`config.mk`:
```
export PLATFORM = asap7
export DESIGN_NAME = hamming_secded_encoder_72bit
export DESIGN_NICKNAME = d
export VERILOG_FILES = /design/src/rtl/hamming_secded_encoder_72bit.sv
export SDC_FILE = /design/constraint.sdc
export NUM_CORES = 1
export LEC_CHECK = 0
export ABC_AREA = 1
export BUFFER_PORTS_ARGS = -buffer_cell BUFx2_ASAP7_75t_R
export CAP_MARGIN = 20
export CORE_MARGIN = 1.2
export CORE_UTILIZATION = 60
export CORNER = BC
export CTS_BUF_LIST = BUFx8_ASAP7_75t_R
export DETAILED_ROUTE_END_ITERATION = 10
export GPL_TIMING_DRIVEN = 0
export PLACE_DENSITY_LB_ADDON = 0.15
export REMOVE_ABC_BUFFERS = 1
export SETUP_SLACK_MARGIN = 50.0
export SLEW_MARGIN = 20
export SYNTH_ARGS = -nofsm -noshare
export SYNTH_HDL_FRONTEND = slang
export SYNTH_SLANG_ARGS = --single-unit
```
`constraint.sdc`:
```
# times in ps, capacitances in fF
create_clock -name clk -period 737 [get_ports clk]
set_clock_uncertainty 20 [all_clocks]
set_input_delay 73.7 -clock clk [delete_from_list [all_inputs] [get_ports clk]]
set_output_delay 73.7 -clock clk [all_outputs]
set_load 2 [all_outputs]
```
`src/rtl/hamming_secded_encoder_72bit.sv`:
```
// SECDED (72,64) extended Hamming encoder with MSB-first serializer.
// Ports: clk, reset (async, active-high); in_data/in_valid/in_ready
//   word handshake; serial_out/serial_valid/sof serial frame line;
//   check_out last check byte; busy in SHIFT/GAP; frames_sent count.
module hamming_secded_encoder_72bit #(
  parameter int GAP_CYCLES = 1,
  parameter int CNT_W      = 16
) (
  input  logic             clk,
  input  logic             reset,
  input  logic [63:0]      in_data,
  input  logic             in_valid,
  output logic             in_ready,
  output logic             serial_out,
  output logic             serial_valid,
  output logic             sof,
  output logic [7:0]       check_out,
  output logic             busy,
  output logic [CNT_W-1:0] frames_sent
);

  typedef enum logic [1:0] {
    S_IDLE,
    S_SHIFT,
    S_GAP
  } state_t;

  state_t           r_state;
  state_t           w_next;
  logic [71:0]      r_sr;
  logic [6:0]       r_cnt;
  logic [15:0]      r_gap;
  logic             r_in_ready;
  logic             r_so;
  logic             r_sv;
  logic             r_sof;
  logic [7:0]       r_check;
  logic             r_busy;
  logic [CNT_W-1:0] r_frames;

  logic [6:0]       w_c;
  logic             w_p;
  logic [71:0]      w_cw;
  logic             w_accept;
  logic             w_last;
  logic             w_gap_done;
  logic             w_in_ready_n;
  logic             w_so_n;
  logic             w_sv_n;
  logic             w_sof_n;
  logic             w_busy_n;

  // Hamming position of data bit i: the i-th position in 3..71
  // that is not a power of two.
  function automatic logic [6:0] f_pos(input int i);
    int         n;
    logic [6:0] r;
    n = 0;
    r = '0;
    for (int p = 3; p < 72; p++) begin
      if ((p & (p - 1)) != 0) begin
        if (n == i) r = 7'(p);
        n++;
      end
    end
    return r;
  endfunction

  // Each check bit k collects the data bits whose position has
  // bit k set, so XOR-ing the positions of all set bits yields c.
  always_comb begin
    w_c = '0;
    for (int i = 0; i < 64; i++) begin
      if (in_data[i]) w_c = w_c ^ f_pos(i);
    end
    w_p  = (^in_data) ^ (^w_c);
    w_cw = {in_data, w_p, w_c};
  end

  assign w_accept   = in_valid && r_in_ready;
  assign w_last     = (r_state == S_SHIFT) && (r_cnt == 7'd71);
  assign w_gap_done = (r_state == S_GAP) &&
                      (r_gap == 16'(GAP_CYCLES - 1));

  always_comb begin
    w_next = r_state;
    unique case (r_state)
      S_IDLE:  if (w_accept) w_next = S_SHIFT;
      S_SHIFT: begin
        if (w_last) begin
          w_next = (GAP_CYCLES == 0) ? S_IDLE : S_GAP;
        end
      end
      S_GAP:   if (w_gap_done) w_next = S_IDLE;
      default: w_next = S_IDLE;
    endcase
  end

  // Next values of the registered outputs.
  always_comb begin
    w_in_ready_n = (w_next == S_IDLE);
    w_busy_n     = (w_next != S_IDLE);
    w_sv_n       = (w_next == S_SHIFT);
    w_sof_n      = (r_state == S_IDLE) && w_accept;
    w_so_n       = 1'b0;
    if (w_sof_n) begin
      w_so_n = w_cw[71];
    end else if (r_state == S_SHIFT && !w_last) begin
      w_so_n = r_sr[71];
    end
  end

  // r_sr runs one bit ahead of serial_out so the registered
  // output already carries cw[71] in the cycle after acceptance.
  always_ff @(posedge clk or posedge reset) begin
    if (reset) begin
      r_state    <= S_IDLE;
      r_sr       <= '0;
      r_cnt      <= '0;
      r_gap      <= '0;
      r_in_ready <= 1'b1;
      r_so       <= 1'b0;
      r_sv       <= 1'b0;
      r_sof      <= 1'b0;
      r_check    <= '0;
      r_busy     <= 1'b0;
      r_frames   <= '0;
    end else begin
      r_state    <= w_next;
      r_in_ready <= w_in_ready_n;
      r_so       <= w_so_n;
      r_sv       <= w_sv_n;
      r_sof      <= w_sof_n;
      r_busy     <= w_busy_n;
      if (w_sof_n) begin
        r_sr    <= {w_cw[70:0], 1'b0};
        r_cnt   <= '0;
        r_check <= w_cw[7:0];
      end else if (r_state == S_SHIFT && !w_last) begin
        r_sr  <= {r_sr[70:0], 1'b0};
        r_cnt <= r_cnt + 7'd1;
      end
      if (w_last) r_frames <= r_frames + 1'b1;
      if (r_state == S_GAP) r_gap <= r_gap + 16'd1;
      else                  r_gap <= '0;
    end
  end

  assign in_ready     = r_in_ready;
  assign serial_out   = r_so;
  assign serial_valid = r_sv;
  assign sof          = r_sof;
  assign check_out    = r_check;
  assign busy         = r_busy;
  assign frames_sent  = r_frames;

endmodule

```
; Yosys cells after proc, flatten, opt, wreduce, memory -nomap -nowiden
; Index checks and enable logic that the tools add are counted.
[totals]
register_bits = 126
input_bits = 67
output_inout_bits = 29
elab_cells = 170
[classes]
add_sub_neg = 3
eq_ne = 4
mux = 75
bitwise = 64
n_reduce_logical = 13
[op_table]
columns = op, count
row1 = $mux 6, 31
row2 = $mux 72, 2
row3 = $mux 5, 15
row4 = $not 3->3, 23
row5 = $not 4->4, 16
row6 = $reduce_xor 64->1, 1
row7 = $mux 7, 9
row8 = $not 2->2, 17
row9 = $add 16x1->16 const B, 2
row10 = $not 5->5, 6
row11 = $mux 4, 7
row12 = $logic_not 16->1, 1
row13 = $mux 16, 1
row14 = $mux 3, 3
row15 = $mux 2, 4
row16 = $add 7x1->7 const B, 1
row17 = $eq 7x7->1 const B, 1
row18 = $reduce_xor 7->1, 1
row19 = $not 6->6, 1
row20 = $pmux 2 s3, 1
row21 = $logic_and 1x1->1, 5
row22 = $eq 2x1->1 const B, 2
row23 = $logic_not 2->1, 2
row24 = $reduce_bool 2->1, 2
row25 = other kinds (4), 5

; Longest topological paths before layout
; Gate-level depths: netlist (run 1).
[logic_depth]
word_depth = 130
ltp_mapped = 16
depth_no_buf = 15

; Least setup slack after synthesis (run 1)
; OpenSTA, ideal clock, no wires.
[synth_timing]
kind = input-to-reg
startpoint = input in_data[10]
endpoint = register r_check[7] (netlist: check_out[7])
setup_time_ps = 15.2
arrival_ps = 291.8
required_time_ps = 701.8
path_slack_ps = 410.0
stages = 13
n_path_buf = 1
path_cell_list = BUFx6f > XOR2x1 > XOR2x2 > XOR2x2 > XOR2x1 > XOR2x2 > XOR2x1 > XOR2x2 > INVx1 > OAI21x1 > NAND2x1 > OAI21x1 > OAI21x1
[synth_between]
elab_chain_cells = 84
word_cells_on_any_way = 109
cone_classes = 54 x mux / 53 x bitwise / 2 x reduce/logical
[synth_rtl]
columns = item, line
row1 = from (decl), 11  ; input logic [63:0] in_data,
row2 = $mux 4, 74  ; if (in_data[i]) w_c = w_c ^ f_pos(i);
row3 = $not 2->2 (no source line) / $mux 5 (equally long branches), --
row4 = $mux 5 / $not 2->2 (equally long branches), --
row5 = $mux 5, 74
row6 = $not 3->3 (no source line) / $not 2->2 (equally long branches), --
row7 = $mux 5, 74
row8 = $mux 5 / $not 3->3 (equally long branches), --
row9 = $not 3->3 (no source line) / $mux 5 (equally long branches), --
row10 = [68 not listed], --
row11 = $mux 7 / $not 3->3 (equally long branches), --
row12 = $not 3->3 (no source line) / $mux 7 (equally long branches), --
row13 = $mux 7 / $not 3->3 (equally long branches), --
row14 = $mux 7, 74
row15 = $not 4->4 (no source line), --
row16 = $mux 7, 74
row17 = $reduce_xor 7->1, 76  ; w_p = (^in_data) ^ (^w_c);
row18 = $xor 1x1->1 *, 76
row19 = to (signal assigned), 138  ; r_check <= w_cw[7:0];
row20 = to (decl), 37  ; logic [7:0] r_check;
; Every way passes the cells marked *; elsewhere a longest branch is shown, timed or not.
; A chain may end at the register's enable or synchronous reset.

==> impl_metrics.xml, run 1 <==
<?xml version="1.0" encoding="UTF-8"?>
<metrics>
  <group name="run_status">
    <metric name="status" unit="">finished clean</metric>
  </group>
  <group name="detailed_routing">
    <metric name="number_of_antenna_violating_nets_in_the_routed_design" unit="">0</metric>
    <metric name="post_drt_via_cell_ratio" unit="">7.00</metric>
    <metric name="dr.first_iter.drc_count" unit="">194</metric>
    <metric name="m3RoutedLength" unit="microns">1160</metric>
    <metric name="drc" unit="">0</metric>
    <metric name="drt-total-wl" unit="microns">2280</metric>
    <metric name="routed_length_on_m4" unit="microns">245</metric>
    <metric name="drt_pass1_iterations" unit="">5</metric>
    <metric name="detailed_routing_wirelength_on_m2" unit="microns">806</metric>
    <metric name="route.detailed.wl_per_inst" unit="microns">1.99</metric>
    <metric name="routed-via-count" unit="">8045</metric>
  </group>
  <group name="layout">
    <metric name="layout-area-overhead-vs-synth" unit="%">15.3</metric>
    <metric name="final_util" unit="%">70.9</metric>
    <metric name="post_route_cells_drive_above_1_share" unit="%">31.0</metric>
    <metric name="layout.filler_cells" unit="">1087</metric>
    <metric name="fin_nets" unit="">1100</metric>
    <metric name="insertedDiodeCount" unit="">0</metric>
  </group>
  <group name="worst_setup_path">
    <metric name="start_kind" unit="">flop</metric>
    <metric name="worst-endpoint-required" unit="ps">750</metric>
    <metric name="timing.reg2reg.setup_slack" unit="ps">246</metric>
    <metric name="path_class" unit="">reg -&gt; reg</metric>
    <metric name="max_stage_delay" unit="ps">113</metric>
    <metric name="crit_path_end_kind" unit="">flop</metric>
    <metric name="path_max_fanout" unit="">72</metric>
    <metric name="crit_slowest_cell" unit="">NOR2x2_ASAP7_75t_R</metric>
    <metric name="crit_path_frequent_cell" unit="">NOR2x2_ASAP7_75t_R</metric>
    <metric name="worst-path-buf-inv" unit="">2</metric>
    <metric name="r2r.worst_path.cells" unit="">11</metric>
    <metric name="timing.rr.end" unit="">r_cnt[6]</metric>
    <metric name="cpLargestDelayFamily" unit="">simple AND/OR/NAND/NOR gates</metric>
    <metric name="rr_startpoint" unit="">serial_valid</metric>
    <metric name="arrival" unit="ps">504</metric>
    <metric name="cp_cell_sequence" unit="">INVx2, NAND2x1, OR5x1, NOR2x2, NOR2x2, NOR2x2, INVx2, AND3x1, AND2x2, NAND2x1, AND3x1</metric>
  </group>
  <group name="power_and_ir_drop">
    <metric name="intPower" unit="W">0.000755</metric>
    <metric name="power" unit="W">0.00126</metric>
    <metric name="power_switching_share" unit="%">40.0</metric>
    <metric name="power_per_cell_area" unit="nW/um^2">8910</metric>
    <metric name="leakagePower" unit="nW">78.7</metric>
    <metric name="power.share.combinational" unit="%">56.3</metric>
    <metric name="vdd_drop_max" unit="mV">3.90</metric>
    <metric name="pwr-share-seq" unit="%">25.3</metric>
    <metric name="power.switching" unit="W">0.000504</metric>
    <metric name="power.share.clock" unit="%">18.4</metric>
  </group>
  <group name="synthesis">
    <metric name="synth_area" unit="sq um">123</metric>
    <metric name="syn_area_per_cell" unit="sq um">0.149</metric>
    <metric name="synth_cells" unit="">824</metric>
    <metric name="synth_top_flop_cell" unit="">DFFASRHQNx1_ASAP7_75t_R</metric>
    <metric name="postSynthRegisterBits" unit="">124</metric>
    <metric name="synth.yosys.seq_area_share" unit="%">38.4</metric>
    <metric name="asyncSetResetFlopFracSynth" unit="%">100</metric>
    <metric name="ys_warn_count" unit="">1</metric>
    <metric name="synth.lib_cells_used.distinct" unit="">30</metric>
  </group>
  <group name="place">
    <metric name="port_buffer_cells" unit="">95</metric>
    <metric name="place.detailed.hpwl" unit="microns">1650</metric>
    <metric name="detailedPlace.worstSlack" unit="ps">230</metric>
    <metric name="gp_routability_congestion" unit="">0.583</metric>
  </group>
  <group name="global_route">
    <metric name="global_route.usage.total" unit="%">10.1</metric>
    <metric name="pin_count_of_the_biggest_net_entering_global_routing" unit="">73</metric>
    <metric name="grt_overflow_total" unit="">0</metric>
    <metric name="grt_pass1_wl" unit="microns">3680</metric>
    <metric name="grt_pass1_vias" unit="">7416</metric>
  </group>
  <group name="worst_hold_path">
    <metric name="min_path_type" unit="">reg -&gt; reg</metric>
    <metric name="worstHoldEndpoint" unit="">frames_sent[7]</metric>
    <metric name="min_path_cells" unit="">1</metric>
    <metric name="worst_min_path_start" unit="">frames_sent[7]</metric>
  </group>
  <group name="job">
    <metric name="maxCapViolCount" unit="">0</metric>
  </group>
  <group name="floorplan">
    <metric name="die_height" unit="microns">16.7</metric>
    <metric name="floorplan.die.width" unit="microns">16.7</metric>
    <metric name="dieArea" unit="sq um">279</metric>
    <metric name="fp.coreArea" unit="sq um">199</metric>
    <metric name="initial_utilization" unit="%">61.5</metric>
    <metric name="floorplan.rows" unit="">52</metric>
    <metric name="io_pins" unit="">96</metric>
  </group>
  <group name="clock_tree">
    <metric name="clock_latency" unit="ps">48</metric>
    <metric name="cts_hold_buf" unit="">0</metric>
    <metric name="ctsLongestPathBuffers" unit="">2</metric>
    <metric name="cts_tree" unit="">built</metric>
    <metric name="post_cts.repair.setup_buffers" unit="">0</metric>
    <metric name="htree_num_levels" unit="">4</metric>
    <metric name="cts_root_buf" unit="">BUFx8_ASAP7_75t_R</metric>
    <metric name="clk_pin_slew_worst_paths" unit="ps">12</metric>
    <metric name="cts_made_buffers" unit="">17</metric>
    <metric name="cts-resized-gates" unit="">0</metric>
    <metric name="clock_tree_sinks" unit="">124</metric>
  </group>
  <group name="timing">
    <metric name="rsz0062_at_grt" unit="">false</metric>
    <metric name="maxClockFrequency" unit="MHz">2040</metric>
    <metric name="report.final.slew_viol_count" unit="">0</metric>
    <metric name="setup_slack" unit="ps">246</metric>
    <metric name="final.period_utilization" unit="%">66.6</metric>
    <metric name="hold-worst-slack" unit="ps">20.1</metric>
    <metric name="max_slew.worst_pin.slew" unit="ps">217</metric>
    <metric name="final_hold_viol_count" unit="">0</metric>
    <metric name="final_critical_path_required_period" unit="ps">491</metric>
    <metric name="relSlewSlack" unit="%">32.2</metric>
    <metric name="finalSetupTns" unit="ps">0</metric>
    <metric name="final-setup-viol-count" unit="">0</metric>
  </group>
</metrics>
## state kept, by name (all words and copies together) (netlist names)
signal	cells
busy	1
check_out	8
frames_sent	16
in_ready	1
r_cnt	7
r_gap	16
r_sr	71
r_state	1
serial_out	1
serial_valid	1
sof	1
## placed cells by master (no fill, tap or decap), drive strengths merged
cell type and n:
CKINVDC 2, XNOR2 16, OAI22 3, OAI21 22, OR5 3, AO221 65, NAND2 28, AOI21 19
NAND3 1, BUF 119, INV 152, AND4 1, OA21 18, NOR3 2, TIEHI 124, AND3 87
NOR2 42, AO32 2, XOR2 173, AND2 10, OR3 1, OR4 2, AND5 3, AO21 26
DFFASRHQN 124
## power by group through the flow
stage                     clock, W  sequential [W]  combinational, W
after floorplan                  0        0.000320          0.000622
after global placement           0        0.000323          0.000698
after detailed placement         0        0.000322          0.000704
after CTS                 0.000233        0.000318          0.000707
after global routing      0.000242        0.000321          0.000739
final                     0.000232        0.000318          0.000708
## per-stage QoR
stage	cells	instance area, sq um
CTS	1145	141
detailed placement	1114	136
floorplan	913	125
global placement	1112	135
finish	1149	141
global route	1149	141
## cell usage after synthesis (2+ instances only)
| cell type | n | share of area (%) |
|---|---|---|
| AND5x1_ASAP7_75t_R | 3 | 0.29 |
| NOR2x2_ASAP7_75t_R | 4 | 0.48 |
| INVx2_ASAP7_75t_R | 5 | 0.24 |
| BUFx2_ASAP7_75t_R | 32 | 1.9 |
| XOR2x2_ASAP7_75t_R | 135 | 18 |
| AND2x2_ASAP7_75t_R | 10 | 0.71 |
| OAI22x1_ASAP7_75t_R | 3 | 0.36 |
| OR4x1_ASAP7_75t_R | 2 | 0.17 |
| BUFx6f_ASAP7_75t_R | 2 | 0.24 |
| NOR3x1_ASAP7_75t_R | 2 | 0.26 |
| AO32x1_ASAP7_75t_R | 2 | 0.19 |
| INVx1_ASAP7_75t_R | 136 | 4.9 |
| NAND2x1_ASAP7_75t_R | 23 | 1.6 |
| NOR2x1_ASAP7_75t_R | 38 | 2.7 |
| AO221x1_ASAP7_75t_R | 65 | 7.7 |
| OA21x2_ASAP7_75t_R | 18 | 1.5 |
| AO21x1_ASAP7_75t_R | 26 | 1.9 |
| OR5x1_ASAP7_75t_R | 3 | 0.29 |
| DFFASRHQNx1_ASAP7_75t_R | 124 | 38 |
| OAI21x1_ASAP7_75t_R | 22 | 2.1 |
| XOR2x1_ASAP7_75t_R | 38 | 5.4 |
| XNOR2x2_ASAP7_75t_R | 15 | 2.0 |
| AOI21x1_ASAP7_75t_R | 19 | 1.8 |
| AND3x1_ASAP7_75t_R | 87 | 6.2 |
| NAND2x2_ASAP7_75t_R | 5 | 0.59 |
## worst max path at each step
stage / start / to / cells after the start
after detailed placement: serial_valid / r_cnt[5] / 9
after global placement: serial_valid / r_cnt[5] / 9
after global routing: serial_valid / r_cnt[6] / 11
after floorplan: reset / in_ready / 1
after CTS: serial_valid / r_cnt[5] / 9
final: serial_valid / r_cnt[6] / 11
## cell families after synthesis
| family | Yosys count | synth area share, % |
|---|---|---|
| buffers and inverters | 175 | 7.23 |
| AOI/OAI and AO/OA | 155 | 15.5 |
| and+or+nand+nor | 180 | 13.6 |
| DFF | 124 | 38.4 |
| xor gates and xnor gates | 189 | 25.2 |
| other | 1 | 0.0357 |
## area by class of cell
cell class | instances | area, sq um | share of cell area (%)
well taps | 104 | 3.03 | 2.15
inverters | 141 | 6.27 | 4.44
clock buffers | 18 | 3.15 | 2.23
flip-flops and latches | 124 | 47.0 | 33.3
multi-input cells | 524 | 66.6 | 47.2
clock inverters | 13 | 1.53 | 1.08
tie cells | 124 | 5.42 | 3.84
repair buffers | 101 | 8.27 | 5.85
## metal layers
layer | share of wire, % | global-route usage [%]
M2 | 35 | 23.2
M3 | 51 | 20.7
M4 | 11 | 3.09
M5 | 3.0 | 2.58
M6 | 0 | 0
M7 | 0 | 0
## worst register-to-register path: cells and delay by family (launching register included)
| kind | cells | stage delay [ps] |
|---|---|---|
| and+or+nand+nor | 9 | 344 |
| DFF | 1 | 42 |
| buffers and inverters | 2 | 71 |
Power figures use the tool's default switching activity.
==> run 2, diff against run 1 <==
ABC_AREA = 0   (was 1)
clock period = 470 ps   (was 737 ps; I/O delays follow)
==> impl_metrics.xml, run 2 <==
<?xml version="1.0" encoding="UTF-8"?>
<metrics>
  <group name="floorplan">
    <metric name="floorplan.rows" unit="">48</metric>
    <metric name="initial_utilization" unit="%">62.0</metric>
    <metric name="fp.coreArea" unit="sq um">172</metric>
    <metric name="dieArea" unit="sq um">248</metric>
    <metric name="die_height" unit="microns">15.7</metric>
    <metric name="floorplan.die.width" unit="microns">15.7</metric>
    <metric name="io_pins" unit="">96</metric>
  </group>
  <group name="synthesis">
    <metric name="synth.lib_cells_used.distinct" unit="">24</metric>
    <metric name="postSynthRegisterBits" unit="">124</metric>
    <metric name="synth_commonest_cells" unit="">XNOR2x2_ASAP7_75t_R (128), DFFASRHQNx1_ASAP7_75t_R (124), INVx1_ASAP7_75t_R (72)</metric>
    <metric name="ys_warn_count" unit="">1</metric>
    <metric name="syn_area_per_cell" unit="sq um">0.159</metric>
    <metric name="asyncSetResetFlopFracSynth" unit="%">100</metric>
    <metric name="yosys-top-cells-area" unit="">DFFASRHQNx1_ASAP7_75t_R (44%), XNOR2x2_ASAP7_75t_R (19%), NAND2x1_ASAP7_75t_R (4.3%)</metric>
    <metric name="synth.yosys.seq_area_share" unit="%">44.0</metric>
    <metric name="synth_area" unit="sq um">107</metric>
    <metric name="post-synth-top-area-cell" unit="">DFFASRHQNx1_ASAP7_75t_R</metric>
    <metric name="synth_top_area_share" unit="%">44.0</metric>
    <metric name="synth_cells" unit="">673</metric>
    <metric name="cell_with_the_most_instances_after_synthesis" unit="">XNOR2x2_ASAP7_75t_R</metric>
    <metric name="synth_top_flop_cell" unit="">DFFASRHQNx1_ASAP7_75t_R</metric>
  </group>
  <group name="clock_tree">
    <metric name="cts_made_buffers" unit="">17</metric>
    <metric name="clock_tree_sinks" unit="">124</metric>
    <metric name="clk_pin_slew_worst_paths" unit="ps">11</metric>
    <metric name="clock_latency" unit="ps">48</metric>
    <metric name="post_cts.repair.setup_buffers" unit="">0</metric>
    <metric name="htree_num_levels" unit="">4</metric>
    <metric name="cts_root_buf" unit="">BUFx8_ASAP7_75t_R</metric>
    <metric name="ctsLongestPathBuffers" unit="">2</metric>
    <metric name="cts_tree" unit="">built</metric>
  </group>
  <group name="power_and_ir_drop">
    <metric name="vdd_drop_max" unit="mV">6.48</metric>
    <metric name="power_per_cell_area" unit="nW/um^2">18000</metric>
    <metric name="leakagePower" unit="nW">69.1</metric>
    <metric name="power" unit="W">0.00232</metric>
  </group>
  <group name="layout">
    <metric name="insertedDiodeCount" unit="">0</metric>
    <metric name="final_area" unit="sq um">129</metric>
    <metric name="largest_register_ff_count" unit="">71</metric>
    <metric name="layout.cells.most_common" unit="">BUFx2_ASAP7_75t_R</metric>
    <metric name="layout-area-overhead-vs-synth" unit="%">21.2</metric>
    <metric name="post_route_cells_drive_above_1_share" unit="%">41.7</metric>
    <metric name="fin_nets" unit="">1009</metric>
    <metric name="regMostFlops" unit="">r_sr</metric>
    <metric name="final_cell_mix" unit="">BUFx2_ASAP7_75t_R (152), XNOR2x2_ASAP7_75t_R (128), DFFASRHQNx1_ASAP7_75t_R (124), TIEHIx1_ASAP7_75t_R (124), INVx1_ASAP7_75t_R (75)</metric>
  </group>
  <group name="detailed_routing">
    <metric name="detailed_routing_wirelength_on_m2" unit="microns">717</metric>
    <metric name="drt-total-wl" unit="microns">2090</metric>
    <metric name="dr.first_iter.drc_count" unit="">212</metric>
    <metric name="routed_length_on_m4" unit="microns">229</metric>
    <metric name="number_of_antenna_violating_nets_in_the_routed_design" unit="">0</metric>
    <metric name="drt_pass1_iterations" unit="">4</metric>
    <metric name="routed-via-count" unit="">7230</metric>
    <metric name="post_drt_via_cell_ratio" unit="">6.89</metric>
    <metric name="route.detailed.wl_per_inst" unit="microns">1.99</metric>
    <metric name="drc" unit="">0</metric>
    <metric name="m3RoutedLength" unit="microns">1070</metric>
  </group>
  <group name="timing">
    <metric name="finalSetupTns" unit="ps">0</metric>
    <metric name="maxClockFrequency" unit="MHz">2640</metric>
    <metric name="setup_slack" unit="ps">90.9</metric>
    <metric name="max_slew.worst_pin.slew" unit="ps">130</metric>
    <metric name="hold-worst-slack" unit="ps">2.97</metric>
    <metric name="rsz0062_at_grt" unit="">false</metric>
    <metric name="report.final.slew_viol_count" unit="">0</metric>
    <metric name="final_critical_path_required_period" unit="ps">379</metric>
    <metric name="final.period_utilization" unit="%">80.7</metric>
    <metric name="final-setup-viol-count" unit="">0</metric>
    <metric name="final_hold_viol_count" unit="">0</metric>
    <metric name="relSlewSlack" unit="%">59.3</metric>
  </group>
  <group name="job">
    <metric name="maxCapViolCount" unit="">0</metric>
  </group>
  <group name="global_route">
    <metric name="global_route.usage.total" unit="%">10.4</metric>
    <metric name="pin_count_of_the_biggest_net_entering_global_routing" unit="">61</metric>
    <metric name="grt_pass1_wl" unit="microns">3340</metric>
    <metric name="grt_pass1_vias" unit="">6836</metric>
    <metric name="grt_overflow_total" unit="">0</metric>
  </group>
  <group name="place">
    <metric name="detailedPlace.worstSlack" unit="ps">2.46</metric>
    <metric name="gp_routability_congestion" unit="">0.569</metric>
    <metric name="place.detailed.hpwl" unit="microns">1510</metric>
    <metric name="post_dp_cell_area" unit="sq um">121</metric>
    <metric name="port_buffer_cells" unit="">95</metric>
  </group>
  <group name="worst_hold_path">
    <metric name="min_path_type" unit="">in -&gt; reg</metric>
    <metric name="min_path_cells" unit="">2</metric>
  </group>
  <group name="worst_setup_path">
    <metric name="path_class" unit="">reg -&gt; reg</metric>
    <metric name="timing.reg2reg.setup_slack" unit="ps">91</metric>
    <metric name="r2r.worst_path.cells" unit="">8</metric>
    <metric name="arrival" unit="ps">398</metric>
    <metric name="path_max_fanout" unit="">40</metric>
    <metric name="worst-endpoint-required" unit="ps">489</metric>
    <metric name="start_kind" unit="">flop</metric>
    <metric name="crit_path_end_kind" unit="">flop</metric>
  </group>
  <group name="run_status">
    <metric name="status" unit="">finished clean</metric>
  </group>
</metrics>
## run 2: changes by cell type after synthesis, moves of 32 or more
| cell | delta |
|---|---|
| XNOR2x2_ASAP7_75t_R | +113 |
| XOR2x2_ASAP7_75t_R | -108 |
| AND3x1_ASAP7_75t_R | -67 |
| INVx1_ASAP7_75t_R | -64 |
| XOR2x1_ASAP7_75t_R | -38 |
| AO221x1_ASAP7_75t_R | -34 |
| OA211x2_ASAP7_75t_R | +32 |
## run 2: logic make-up (layout without fill, tap and decap cells)
| group | Yosys count | count (layout) | share of synthesized area (%) |
|---|---|---|---|
| AOI/OAI and AO/OA | 126 | 126 | 13.5 |
| xor gates and xnor gates | 160 | 160 | 24.1 |
| buffers and inverters | 102 | 259 | 5.01 |
| DFF | 124 | 124 | 44.0 |
| other | 1 | 124 | 0.0410 |
| and+or+nand+nor | 160 | 160 | 13.3 |
## run 2: power breakdown
part / switching [W] / internal [W] / total, W
clock network: 0.000153 / 0.000172 / 0.000325
logic: 0.000540 / 0.000764 / 0.00130
registers: 0.000101 / 0.000592 / 0.000693
## run 2: per-stage QoR
| step | instances | utilization, % |
|---|---|---|
| detailed placement | 962 | 70.5 |
| CTS | 1043 | 74.9 |
| finish | 1049 | 75.1 |
| global placement | 957 | 69.5 |
| floorplan | 766 | - |
| global route | 1049 | 75.1 |
## run 2: path summary, 6_finish.rpt
check,startpoint,end
worst min register to register,check_out[4],check_out[4]
max in group asynchronous,reset,in_ready
worst min-delay path,in_data[15],r_sr[24]
worst max register to register,serial_valid,r_sr[2]
min in group asynchronous,reset,frames_sent[7]
worst max-delay path,serial_valid,r_sr[2]
## run 2: area by class of cell
| class | instances | area, sq um |
|---|---|---|
| tap | 96 | 2.80 |
| multi-input combinational | 446 | 54.5 |
| fill | 833 | 42.8 |
| clock inverter | 13 | 0.787 |
| timing repair buffer | 157 | 12.7 |
| inverter | 72 | 3.19 |
| sequential | 124 | 47.0 |
| tie | 124 | 5.42 |
| clock buffer | 17 | 2.97 |
## run 2: worst max-delay path: stages (launching register included)
cell	delay, ps
DFFASRHQNx1_ASAP7_75t_R	53
INVx1_ASAP7_75t_R	16
OR4x2_ASAP7_75t_R	67
INVx2_ASAP7_75t_R	58
BUFx16f_ASAP7_75t_R	31
NOR2x2_ASAP7_75t_R	40
INVx1_ASAP7_75t_R	39
OA21x2_ASAP7_75t_R	24
OAI21x1_ASAP7_75t_R	8
## run 2: repair_timing
action                                 CTS  global route
setup endpoints to repair               37             0
resized for setup                        2             0
hold buffers                            51             6
endpoints found under the hold margin   60             6
## run 2: per-layer routing
| metal | GRT usage (%) | part of all wire (%) | vias to the layer above |
|---|---|---|---|
| M1 | - | - | 2613 |
| M2 | 23.5 | 34 | 4018 |
| M3 | 21.5 | 51 | 533 |
| M4 | 3.21 | 11 | 66 |
| M5 | 2.85 | 3.3 | 0 |
| M6 | 0 | 0 | 0 |
| M7 | 0 | 0 | - |
